### src/rtl/alu_issue_ctrl.sv
// Single-outstanding sequencer in front of the 32-bit ALU: IDLE -> ISSUE -> WAIT -> RESP.
// Optional watchdog on the WAIT state is compiled in with ALU_WATCHDOG_EN.
module alu_issue_ctrl #(
  parameter int WIDTH   = 32,
  parameter int LAT_W   = 8,
  parameter int TIMEOUT = 255
) (
  input  logic             clk,
  input  logic             reset,
  input  logic             req_valid,
  output logic             req_ready,
  input  logic [3:0]       req_opcode,
  input  logic [WIDTH-1:0] req_num_1,
  input  logic [WIDTH-1:0] req_num_2,
  input  logic [WIDTH-1:0] req_sub,
  output logic [WIDTH-1:0] alu_num_1,
  output logic [WIDTH-1:0] alu_num_2,
  output logic [WIDTH-1:0] alu_sub_reg_input,
  output logic [3:0]       alu_opcode,
  input  logic [WIDTH-1:0] alu_result,
  input  logic [WIDTH-1:0] alu_sub_reg_result,
  input  logic             alu_done,
  input  logic [3:0]       alu_flag,
  output logic             rsp_valid,
  input  logic             rsp_ready,
  output logic [WIDTH-1:0] rsp_result,
  output logic [WIDTH-1:0] rsp_sub,
  output logic [3:0]       rsp_flag,
  output logic [LAT_W-1:0] rsp_latency,
`ifdef ALU_WATCHDOG_EN
  output logic             rsp_timeout,
`endif
  output logic             rsp_illegal
);
  typedef enum logic [1:0] {IDLE, ISSUE, WAIT, RESP} state_t;

`ifdef ALU_WATCHDOG_EN
  localparam bit WD_EN = 1'b1;
`else
  localparam bit WD_EN = 1'b0;
`endif
  localparam int WD_W = (TIMEOUT > 1) ? $clog2(TIMEOUT + 1) : 1;

  state_t           state, state_nxt;
  logic [LAT_W-1:0] lat_cnt, lat_inc;
  logic [WD_W-1:0]  wait_cnt;
  logic             illegal_op, wd_hit;

  assign lat_inc    = (&lat_cnt) ? lat_cnt : lat_cnt + 1'b1;
  assign illegal_op = alu_opcode > 4'd8;
  // wait_cnt is constant-folded away when the watchdog is compiled out
  assign wd_hit     = WD_EN && !alu_done && (wait_cnt == WD_W'(TIMEOUT - 1));
  assign req_ready  = (state == IDLE);
  assign rsp_valid  = (state == RESP);

  always_ff @(posedge clk or posedge reset) begin
    if (reset) state <= IDLE;
    else       state <= state_nxt;
  end

  always_comb begin
    state_nxt = state;
    case (state)
      IDLE:  if (req_valid) state_nxt = ISSUE;
      ISSUE: state_nxt = illegal_op ? RESP : WAIT;
      WAIT:  if (alu_done || wd_hit) state_nxt = RESP;
      RESP:  if (rsp_ready) state_nxt = IDLE;
      default: state_nxt = IDLE;
    endcase
  end

  always_ff @(posedge clk or posedge reset) begin
    if (reset) begin
      alu_num_1         <= '0;
      alu_num_2         <= '0;
      alu_sub_reg_input <= '0;
      alu_opcode        <= 4'hF;
      lat_cnt           <= '0;
      wait_cnt          <= '0;
      rsp_result        <= '0;
      rsp_sub           <= '0;
      rsp_flag          <= '0;
      rsp_latency       <= '0;
      rsp_illegal       <= 1'b0;
`ifdef ALU_WATCHDOG_EN
      rsp_timeout       <= 1'b0;
`endif
    end else begin
      case (state)
        IDLE: if (req_valid) begin
          alu_num_1         <= req_num_1;
          alu_num_2         <= req_num_2;
          alu_sub_reg_input <= req_sub;
          alu_opcode        <= req_opcode;
          lat_cnt           <= '0;
          wait_cnt          <= '0;
        end
        ISSUE: begin
          // done is deliberately ignored here: it may still reflect the previous op
          lat_cnt <= lat_inc;
          if (illegal_op) begin
            rsp_result  <= '0;
            rsp_sub     <= '0;
            rsp_flag    <= 4'hF;
            rsp_latency <= lat_inc;
            rsp_illegal <= 1'b1;
`ifdef ALU_WATCHDOG_EN
            rsp_timeout <= 1'b0;
`endif
            alu_opcode  <= 4'hF;
          end
        end
        WAIT: begin
          lat_cnt  <= lat_inc;
          wait_cnt <= wait_cnt + 1'b1;
          if (alu_done) begin
            rsp_result  <= alu_result;
            rsp_sub     <= alu_sub_reg_result;
            rsp_flag    <= alu_flag;
            rsp_latency <= lat_inc;
            rsp_illegal <= 1'b0;
`ifdef ALU_WATCHDOG_EN
            rsp_timeout <= 1'b0;
`endif
            alu_opcode  <= 4'hF;
          end else if (wd_hit) begin
            rsp_result  <= '0;
            rsp_sub     <= '0;
            rsp_flag    <= 4'hF;
            rsp_latency <= lat_inc;
            rsp_illegal <= 1'b0;
`ifdef ALU_WATCHDOG_EN
            rsp_timeout <= 1'b1;
`endif
            alu_opcode  <= 4'hF;
          end
        end
        default: ;
      endcase
    end
  end
endmodule

### config.mk
export PLATFORM = asap7
export DESIGN_NAME = alu_issue_ctrl
export DESIGN_NICKNAME = d
export VERILOG_FILES = /design/src/rtl/alu_issue_ctrl.sv
export SDC_FILE = /design/constraint.sdc
export NUM_CORES = 1
export LEC_CHECK = 0
export BUFFER_PORTS_ARGS = -buffer_cell BUFx2_ASAP7_75t_R
export CAP_MARGIN = 40
export CORE_ASPECT_RATIO = 1.2
export CORE_UTILIZATION = 30
export CORNER = WC
export DETAILED_ROUTE_END_ITERATION = 16
export SLEW_MARGIN = 40
export SYNTH_ARGS = -nofsm -noshare
export SYNTH_HDL_FRONTEND = slang
export SYNTH_SLANG_ARGS = --single-unit
### constraint.sdc
# times in ps, capacitances in fF
create_clock -name clk -period 1420 [get_ports clk]
set_clock_uncertainty 10 [all_clocks]
set_input_delay 142 -clock clk [delete_from_list [all_inputs] [get_ports clk]]
set_output_delay 142 -clock clk [all_outputs]
set_load 5 [all_outputs]
==> metrics.md, run 1 <==
| Metric | Value |
|---|---|
| Drc violations | 0 |
| Worst EP required | 1489 ps |
| Die ar. | 480 µm² |
| FF-to-FF End | alu_num_1[28]$_DFFE_PP0P_ |
| H-tree Lvls | 4 |
| Post-CTS sizing | 0 |
| Fin crit period | 574 ps |
| RSZ-0062 raised after global routing | no |
| Cts bufs inserted | 17 |
| Dpl cells | 1422 |
| Worst Path Buf+Inv | 3 |
| Kind of cell adding the most delay to the critical path | buffers and inverters |
| Top-area cell type share of the netlist area | 0.597 |
| Period utilisation layout | 0.404 |
| Worst reg2reg setup slack | 846 ps |
| Hold crit path type | in -> async |
| Initial DRT Pass Iterations | 3 |
| Hold Buf Count CTS | 0 |
| Mapped Cells | 756 |
| Starting density of the core | 0.304 |
| Leakage | 1630 nW |
| Maximum buffer depth of the clock tree | 2 |
| Vias in the first global route | 8284 |
| Hold Fails Final Rpt | 0 |
| CP max-delay cell | DFFASRHQNx1 |
| Mean Syn Cell Area | 0.157 µm² |
| Antenna cell count | 0 |
| FMAX | 1740 MHz |
| Crit-path max FO | 61 |
| Max-slew headroom | 0.422 |
| Crit path DAT | 643 ps |
| Synth Flop Type | DFFASRHQNx1 |
| DR iter-0 viols | 129 |
| Routability Congestion | 0.558 |
| Vias per cell | 5.97 |
| Final setup violation count | 0 |
| Power Dens Cells | 4290 nW/µm² |
| Yosys top cell by area | DFFASRHQNx1 |
| RR Startpoint | state[0]$_DFFE_PP0P_ |
| Detail Placement HPWL | 2260 µm |
| Most frequent cells in the layout | 351 x BUFx2, 187 x DFFASRHQNx1, 187 x TIEHIx1 |
| Layout cell share with drive strength beyond 1 | 0.493 |
| # clock sinks | 187 |
| Synth Cell Area | 119 µm² |
| Core box area | 391 µm² |
| Least-Margin Pin Slew | 185 ps |
| Top cells by area, synth | DFFASRHQNx1 60%, OA21x2 8.8%, OR2x2 7.6% |
| Overflow after GRT | 0 |
| Final setup TNS | 0 ps |
| Seq/Total Area, Yosys | 0.597 |
| Yosys warnings | 1 |
| Routed Antenna Nets | 0 |
| IO Port Bufs | 351 |
| IO Count | 352 |
| Startpoint Class | register |
| Yosys reg bits | 187 |
| Clk root buf | BUFx8 |
| Clock latency at the later pin of the worst-skew pair | 114 ps |
| Horiz. Die Dim | 20.2 µm |
| GRT Util Overall | 0.0755 |
| Outcome | finished clean |
| Fin cells | 1466 |
| Final nets | 1466 |
| Max VDD drop | 1170 µV |
| Via count of the routed design | 8756 |
| Die height | 23.8 µm |
| CP endpoint kind | register |
| WL/cell | 2.06 µm |
| Synth-to-layout area growth | 39.8% |
| First-pass GRT wire length | 4550 µm |
| CTS clk-pin slew, worst paths | 21 ps |
| Setup bufs post-CTS | 0 |
| Crit path cell chain | BUFx3, AND2x2, NAND2x2, BUFx6f, BUFx4, OR2x2, OA21x2 |
| Max-slew violation count | 0 |
| Crit-path max cell delay | 118 ps |
| Reg2reg path depth | 7 |
| Pin count of the biggest net entering global routing | 72 |
| Library cells used by synthesis | 35 |
| FP Rows | 80 |
| CTS tree | done |
| Most common cell after layout, fill and taps aside | BUFx2 |
| Max cap viols | 0 |
| Async set or reset register ratio after synthesis | 1.00 |
| Worst Setup Path Type | reg -> reg |
| Routed wire length | 3030 µm |
## state kept, by name, summed over array words and instances (netlist names)
signal             flops
alu_num_1             32
alu_num_2             32
alu_sub_reg_input     32
rsp_result            32
rsp_sub               32
lat_cnt                8
rsp_latency            8
alu_opcode             4
rsp_flag               4
state                  2
rsp_illegal            1
## cells by family after synthesis
kind of cell | share of synthesized area
xor+xnor | 0.00675
buf+inv | 0.0949
other cells | 0.000368
compound gates | 0.196
flops | 0.597
simple gates | 0.105
## routing by layer
layer	up-vias	routed length, µm	global-route usage
M6	0	0	0
M3	563	1350	0.143
M2	4728	1090	0.155
M1	3249	-	-
M7	-	0	0
M4	216	330	0.0399
M5	0	250	0.0380
## per-stage QoR
step | util | power (mW) | setup WS (ps) | cell area, µm² | hold WS, ps
after CTS | 0.417 | 0.711 | 831 | 163 | 27.8
after global placement | 0.395 | 0.576 | 788 | 155 | 73.8
after floorplan | - | 0.491 | 125 | 127 | 69.7
after global routing | 0.425 | 0.737 | 834 | 166 | 22.4
after detailed placement | 0.398 | 0.580 | 838 | 156 | 74.4
final | 0.425 | 0.711 | 846 | 166 | 28.2
## synthesized netlist by cell type (2+ instances only)
cell,instances
NAND2x1,4
AO21x1,6
NOR2x1,3
AO22x1,56
OAI22x1,5
OA211x2,2
XNOR2x2,4
INVx1,182
OR2x2,103
OR3x1,7
OAI21x1,2
OR4x1,2
AND2x2,4
AND3x1,10
AOI21x1,7
AO22x2,9
OA21x2,103
OA22x2,4
BUFx3,5
AO211x2,3
BUFx2,35
DFFASRHQNx1,187
## power breakdown
| part | internal, mW | switching (mW) |
|---|---|---|
| clock | 0.0771 | 0.0517 |
| combinational | 0.142 | 0.211 |
| sequential | 0.208 | 0.0202 |
| total | 0.427 | 0.283 |
## area by class of cell
type	count	area (µm²)
multi-input cells	343	36.6
tie cells	187	8.18
well taps	160	4.67
clock inverters	10	0.948
flip-flops and latches	187	70.9
repair buffers	374	30.4
clock buffers	22	6.30
fillers	1963	225
inverters	183	8.08
## worst max-delay path by stage
stage / startpoint / endpoint / slack (ps) / depth (start not counted)
after floorplan: reset / alu_opcode[0]$_DFFE_PP1P_ / 125 / 1
after global placement: state[0]$_DFFE_PP0P_ / alu_sub_reg_input[1]$_DFFE_PP0P_ / 788 / 5
after detailed placement: state[0]$_DFFE_PP0P_ / alu_num_1[28]$_DFFE_PP0P_ / 838 / 6
after CTS: state[0]$_DFFE_PP0P_ / alu_num_1[28]$_DFFE_PP0P_ / 831 / 6
after global routing: state[0]$_DFFE_PP0P_ / alu_sub_reg_input[2]$_DFFE_PP0P_ / 834 / 7
final: state[0]$_DFFE_PP0P_ / alu_num_1[28]$_DFFE_PP0P_ / 846 / 7
Note: power is estimated with default switching activity, not from simulation.
==> run 2, diff against run 1 <==
clock period = 580 ps   (was 1420 ps; I/O delays follow)
==> metrics.md, run 2 (synthesis gave the netlist of run 1 again) <==
| Metric | Value |
|---|---|
| Clock share of power | 0.177 (-0.004) |
| Post-CTS sizing | 0 (unchanged) |
| Routed wire length | 3130 µm (+3.4%) |
| CP max-delay cell | DFFASRHQNx1 |
| Wire length on M4 | 338 µm (+2.4%) |
| Hold Path Origin | alu_result[30] |
| WL/cell | 1.84 µm (-11%) |
| Final setup TNS | 0 ps (unchanged) |
| DP Area | 155 µm² (-0.37%) |
| Fin crit period | 487 ps (-86.4 ps) |
| RSZ-0062 raised after global routing | no |
| Fill cells | 1915 (-2.4%) |
| Crit path cell chain | OR2x2, OR3x1, AND2x4, BUFx12f, BUFx12f, AO22x1 |
| Maximum buffer depth of the clock tree | 2 (unchanged) |
| # clock sinks | 187 (unchanged) |
| M3 wire len | 1500 µm (+10%) |
| Sequential share of power | 0.320 (-0.002) |
| Vias in the first global route | 9544 (+15%) |
| Max cap viols | 0 (unchanged) |
| RR Startpoint | state[0]$_DFFE_PP0P_ |
| Worst Hold End | rsp_result[30]$_DFFE_PP0P_ |
| Period utilisation layout | 0.840 (+0.436) |
| Clock latency at the later pin of the worst-skew pair | 119 ps (+4 ps) |
| Layout cell share with drive strength beyond 1 | 0.571 (+0.0776) |
| Least-Margin Pin Slew | 160 ps (-24.9 ps) |
| Outcome | finished clean |
| CTS tree | done |
| Worst EP required | 674 ps (-815 ps) |
| Worst reg2reg setup slack | 93 ps (-754 ps) |
| Antenna cell count | 0 (unchanged) |
| Die height | 23.8 µm (unchanged) |
| IO Count | 352 (unchanged) |
| FMAX | 2050 MHz (+18%) |
| Die ar. | 480 µm² (unchanged) |
| Synth-to-layout area growth | 52.9% |
| Reg2reg path depth | 6 (-1) |
| DR iter-0 viols | 130 (+0.78%) |
| Final setup violation count | 0 (unchanged) |
| Via count of the routed design | 9866 (+13%) |
| Initial DRT Pass Iterations | 4 (+1) |
| Max-slew violation count | 0 (unchanged) |
| Combinational share of power | 0.502 (+0.005) |
| Drc violations | 0 (unchanged) |
| Detail Placement HPWL | 2210 µm (-2.3%) |
| Int Pwr | 1.05 mW (+150%) |
| Most used cell, CP | BUFx12f |
| Switching Fraction | 0.396 (-0.00144) |
| Pin count of the biggest net entering global routing | 81 (+13%) |
| Starting density of the core | 0.304 (unchanged) |
| Horiz. Die Dim | 20.2 µm (unchanged) |
| Crit-path max FO | 36 (-41%) |
| IO Port Bufs | 351 (unchanged) |
| FP Rows | 80 (unchanged) |
| Routed Antenna Nets | 0 (unchanged) |
| Final nets | 1702 (+16%) |
| Most common cell after layout, fill and taps aside | BUFx2 |
| Most frequent cells in the layout | 599 x BUFx2, 187 x DFFASRHQNx1, 187 x TIEHIx1 |
| Core box area | 391 µm² (unchanged) |
| Hold Crit Depth | 4 |
| Post-route cell area | 182 µm² (+9.4%) |
| Startpoint Class | register |
| Worst hold slack | 9.28 ps (-18.9 ps) |
| Max VDD drop | 2920 µV (+150%) |
| Hold Fails Final Rpt | 0 (unchanged) |
| Routability Congestion | 0.549 (-1.7%) |
| H-tree Lvls | 4 (unchanged) |
| Crit path DAT | 581 ps (-62 ps) |
| CP endpoint kind | register |
| Hold crit path type | in -> reg |
| Crit-path max cell delay | 133 ps (+14 ps) |
| Tot Pwr | 1.75 mW (+150%) |
| Worst Path Buf+Inv | 2 (-1) |
| Cts bufs inserted | 17 (unchanged) |
| Clk root buf | BUFx8 |
| Worst Setup Path Type | reg -> reg |
| FF-to-FF End | rsp_sub[20]$_DFFE_PP0P_ |
| Overflow after GRT | 0 (unchanged) |
| Kind of cell adding the most delay to the critical path | simple AND/OR/NAND/NOR gates |
| GRT Util Overall | 0.0796 (+0.00411) |
| Power Dens Cells | 9630 nW/µm² (+120%) |
| Max-slew headroom | 0.500 (+0.0777) |
| Leakage | 1800 nW (+11%) |
| Vias per cell | 5.80 (-2.9%) |
| Net Switching | 0.693 mW (+150%) |
| First-pass GRT wire length | 4870 µm (+7.1%) |
| M2 WL | 1100 µm (+1.0%) |
| CTS clk-pin slew, worst paths | 22 ps (about the same) |
[run 2: cell types whose count changed in the layout (fill, tap and decap cells not counted), moves of 2 or more]
cell	delta
BUFx2	+248
BUFx16f	-4
INVx4	-3
BUFx10	-2
BUFx12f	-2
BUFx4	-2
BUFx8	+2
INVx6	-2
[run 2: stage by stage]
step | instances | setup slack [ps] | util
global route | 1702 | 91.5 | 0.465
finish | 1702 | 92.6 | 0.465
global placement | 1421 | 127 | 0.397
detailed placement | 1421 | 121 | 0.397
CTS | 1695 | 116 | 0.460
floorplan | 942 | 128 | -
[run 2: cell type report]
type,instances,area [µm²],area share
Tap cell,160,4.67,0.0257
Multi-Input combinational cell,343,36.6,0.201
Sequential cell,187,70.9,0.390
Inverter,183,8.12,0.0447
Clock buffer,25,6.46,0.0356
Tie cell,187,8.18,0.0450
Timing Repair Buffer,610,46.1,0.254
Clock inverter,7,0.656,0.00361
[run 2: routing by layer]
| metal | vias to the layer above | share of wire | GRT usage |
|---|---|---|---|
| M1 | 3721 | - | - |
| M2 | 5294 | 0.35 | 0.166 |
| M3 | 645 | 0.48 | 0.160 |
| M4 | 206 | 0.11 | 0.0363 |
| M5 | 0 | 0.061 | 0.0296 |
| M6 | 0 | 0 | 0 |
| M7 | - | 0 | 0 |
[run 2: power by group through the flow]
stage	clock [mW]	sequential (mW)	combinational, mW
5_1_grt	0.327	0.568	0.918
3_5_place_dp	0	0.566	0.846
2_1_floorplan	0	0.556	0.643
4_1_cts	0.316	0.561	0.872
3_3_place_gp	0	0.565	0.844
6_report	0.310	0.561	0.879
[run 2: worst max path at each step]
stage	startpoint	endpoint	slack, ps	depth (start not counted)
after global routing	state[0]$_DFFE_PP0P_	rsp_sub[20]$_DFFE_PP0P_	92	6
after floorplan	reset	alu_opcode[0]$_DFFE_PP1P_	128	1
final	state[0]$_DFFE_PP0P_	rsp_sub[20]$_DFFE_PP0P_	93	6
after global placement	state[1]$_DFFE_PP0P_	rsp_sub[22]$_DFFE_PP0P_	127	4
after CTS	state[0]$_DFFE_PP0P_	rsp_result[2]$_DFFE_PP0P_	116	4
after detailed placement	state[0]$_DFFE_PP0P_	rsp_result[2]$_DFFE_PP0P_	121	4
[run 2: worst register-to-register path: cells and delay by family, from the launching register on]
| family | cells | stage delay [ps] |
|---|---|---|
| and+or+nand+nor | 3 | 184 |
| AOI/OAI and AO/OA | 1 | 64 |
| DFF | 1 | 133 |
| buffers and inverters | 2 | 85 |
[run 2: what timing repair did]
item,4_1_cts,5_1_grt
endpoints found under the setup margin,0,0
hold endpoints to repair,245,4
setup buffers,0,0
hold buffers,242,1
==> run 3, diff against run 2 <==
clock period = 477 ps   (was 580 ps; I/O delays follow)
==> metrics.md, run 3 (synthesis gave the netlist of run 1 again) <==
| Metric | Value |
|---|---|
| Outcome | finished clean |
| Most frequent cells in the layout | 635 x BUFx2, 187 x DFFASRHQNx1, 187 x TIEHIx1 |
| Final nets | 1740 (+2.2%) |
| Wire length on M4 | 334 µm (-1.2%) |
| Hold crit path type | in -> reg |
| Max-slew violation count | 0 (unchanged) |
| Worst Setup Path Type | reg -> reg |
| M2 WL | 1140 µm (+3.2%) |
| Period utilisation layout | 0.891 (+0.0511) |
| RR Startpoint | lat_cnt[3]$_DFFE_PP0P_ |
| Horiz. Die Dim | 20.2 µm (unchanged) |
| Synth-to-layout area growth | 55.2% |
| Maximum buffer depth of the clock tree | 2 (unchanged) |
| CTS clk-pin slew, worst paths | 24 ps (+2 ps) |
| WL/cell | 1.85 µm (+0.66%) |
| Max VDD drop | 3540 µV (+21%) |
| Final setup violation count | 0 (unchanged) |
| IO Count | 352 (unchanged) |
| Max-slew headroom | 0.512 (+0.0123) |
| M3 wire len | 1550 µm (+3.8%) |
| Initial DRT Pass Iterations | 3 (-1) |
| # clock sinks | 187 (unchanged) |
| RSZ-0062 raised after global routing | no |
| DR iter-0 viols | 151 (+16%) |
| Least-Margin Pin Slew | 156 ps (-3.94 ps) |
| Clock share of power | 0.180 (+0.003) |
| Die height | 23.8 µm (unchanged) |
| H-tree Lvls | 4 (unchanged) |
| Worst hold slack | 3.17 ps (-6.11 ps) |
| Crit path DAT | 493 ps (-88 ps) |
| Detail Placement HPWL | 2220 µm (+0.50%) |
| Int Pwr | 1.29 mW (+23%) |
| Beginning of the critical path | lat_cnt[3]$_DFFE_PP0P_ |
| Fin crit period | 425 ps (-62.2 ps) |
| Clock latency at the later pin of the worst-skew pair | 116 ps (-3 ps) |
| Combinational share of power | 0.505 (+0.003) |
| Antenna cell count | 0 (unchanged) |
| Fill cells | 1866 (-2.6%) |
| Power Dens Cells | 11600 nW/µm² (+21%) |
| Sequential share of power | 0.315 (-0.005) |
| Via count of the routed design | 10165 (+3.0%) |
| Leakage | 1830 nW (+1.5%) |
| Drc violations | 0 (unchanged) |
| Hold Fails Final Rpt | 0 (unchanged) |
| Pin count of the biggest net entering global routing | 91 (+12%) |
| Startpoint Class | register |
| Vias in the first global route | 9582 (+0.40%) |
| Vias per cell | 5.85 (+0.84%) |
| Routed Antenna Nets | 0 (unchanged) |
| Most common cell after layout, fill and taps aside | BUFx2 |
| Net Switching | 0.850 mW (+23%) |
| Worst EP required | 544 ps (-129 ps) |
| Layout cell share with drive strength beyond 1 | 0.581 (+0.0101) |
| Switching Fraction | 0.396 (about the same) |
| Die ar. | 480 µm² (unchanged) |
| FP Rows | 80 (unchanged) |
| Overflow after GRT | 0 (unchanged) |
| Crit-path max FO | 6 (-83%) |
| Setup bufs post-CTS | 0 (unchanged) |
| CP endpoint kind | register |
| FMAX | 2350 MHz (+15%) |
| Routability Congestion | 0.550 (+0.24%) |
| CTS tree | done |
| Routed wire length | 3220 µm (+2.8%) |
| Cts bufs inserted | 17 (unchanged) |
| Core box area | 391 µm² (unchanged) |
| GRT Util Overall | 0.0799 (+0.000359) |
| Starting density of the core | 0.304 (unchanged) |
| Final setup TNS | 0 ps (unchanged) |
| Post-CTS sizing | 0 (unchanged) |
| Hold Path Origin | rsp_ready |
| IO Port Bufs | 351 (unchanged) |
| Max cap viols | 0 (unchanged) |
| Clk root buf | BUFx8 |
| First-pass GRT wire length | 4890 µm (+0.43%) |
==> run 3: cell types whose count changed in the layout (fill, tap and decap cells not counted) <==
cell,delta
BUFx2,+36
BUFx6f,+9
BUFx3,-4
BUFx12f,-3
BUFx10,+2
INVx5,-2
BUFx16f,-1
BUFx5,-1
INVx3,-1
INVx4,+1
INVx6,+1
==> run 3: what timing repair did <==
action,in CTS,in global routing
endpoints found under the hold margin,257,45
setup endpoints to repair,0,0
hold buffers,247,27
==> run 3: layer usage <==
metal	vias up	GRT usage	share of wire
M7	-	0	0
M6	2	0	0
M2	5486	0.167	0.35
M4	211	0.0356	0.10
M3	668	0.161	0.48
M5	2	0.0294	0.060
M1	3796	-	-
==> run 3: critical path: stages, from the launching register on <==
cell and delay (ps):
DFFASRHQNx1 112, OR5x1 93, OR4x1 92, AO221x1 61
AOI21x1 20
==> run 3: path summary, 6_finish.rpt <==
check	endpoint	slack, ps	cells after the start
worst max register to register	lat_cnt[1]$_DFFE_PP0P_	52	4
worst min register to register	rsp_latency[6]$_DFFE_PP0P_	74	1
max in group asynchronous	rsp_result[3]$_DFFE_PP0P_	257	7
min in group asynchronous	rsp_sub[16]$_DFFE_PP0P_	23	5
worst min-delay path	state[0]$_DFFE_PP0P_	3	5
worst max-delay path	lat_cnt[1]$_DFFE_PP0P_	52	4
==> run 3: power groups by stage <==
| stage | Combinational, mW | Clock (mW) | Sequential [mW] |
|---|---|---|---|
| after floorplan | 0.781 | 0 | 0.676 |
| after global placement | 1.05 | 0 | 0.681 |
| after detailed placement | 1.05 | 0 | 0.682 |
| after CTS | 1.08 | 0.394 | 0.676 |
| after global routing | 1.13 | 0.405 | 0.684 |
| final | 1.08 | 0.386 | 0.675 |
==> run 3: area by class of cell <==
type / count / area, µm² / share of cell area
tap: 160 / 4.67 / 0.0253
sequential: 187 / 70.9 / 0.385
multi-input combinational: 343 / 36.6 / 0.199
inverter: 183 / 8.12 / 0.0441
clock buffer: 25 / 6.72 / 0.0365
tie: 187 / 8.18 / 0.0444
timing repair buffer: 648 / 48.6 / 0.264
clock inverter: 6 / 0.583 / 0.00316
==> run 3: metrics by stage <==
stage | utilization | setup WS [ps] | area, µm² | total power, mW | instances
after floorplan | - | 35.4 | 127 | 1.46 | 942
after global placement | 0.400 | 60.8 | 156 | 1.73 | 1432
after detailed placement | 0.400 | 59.2 | 156 | 1.73 | 1432
after CTS | 0.465 | 50.2 | 182 | 2.15 | 1710
after global routing | 0.472 | 37.3 | 184 | 2.22 | 1739
final | 0.472 | 51.8 | 184 | 2.14 | 1739
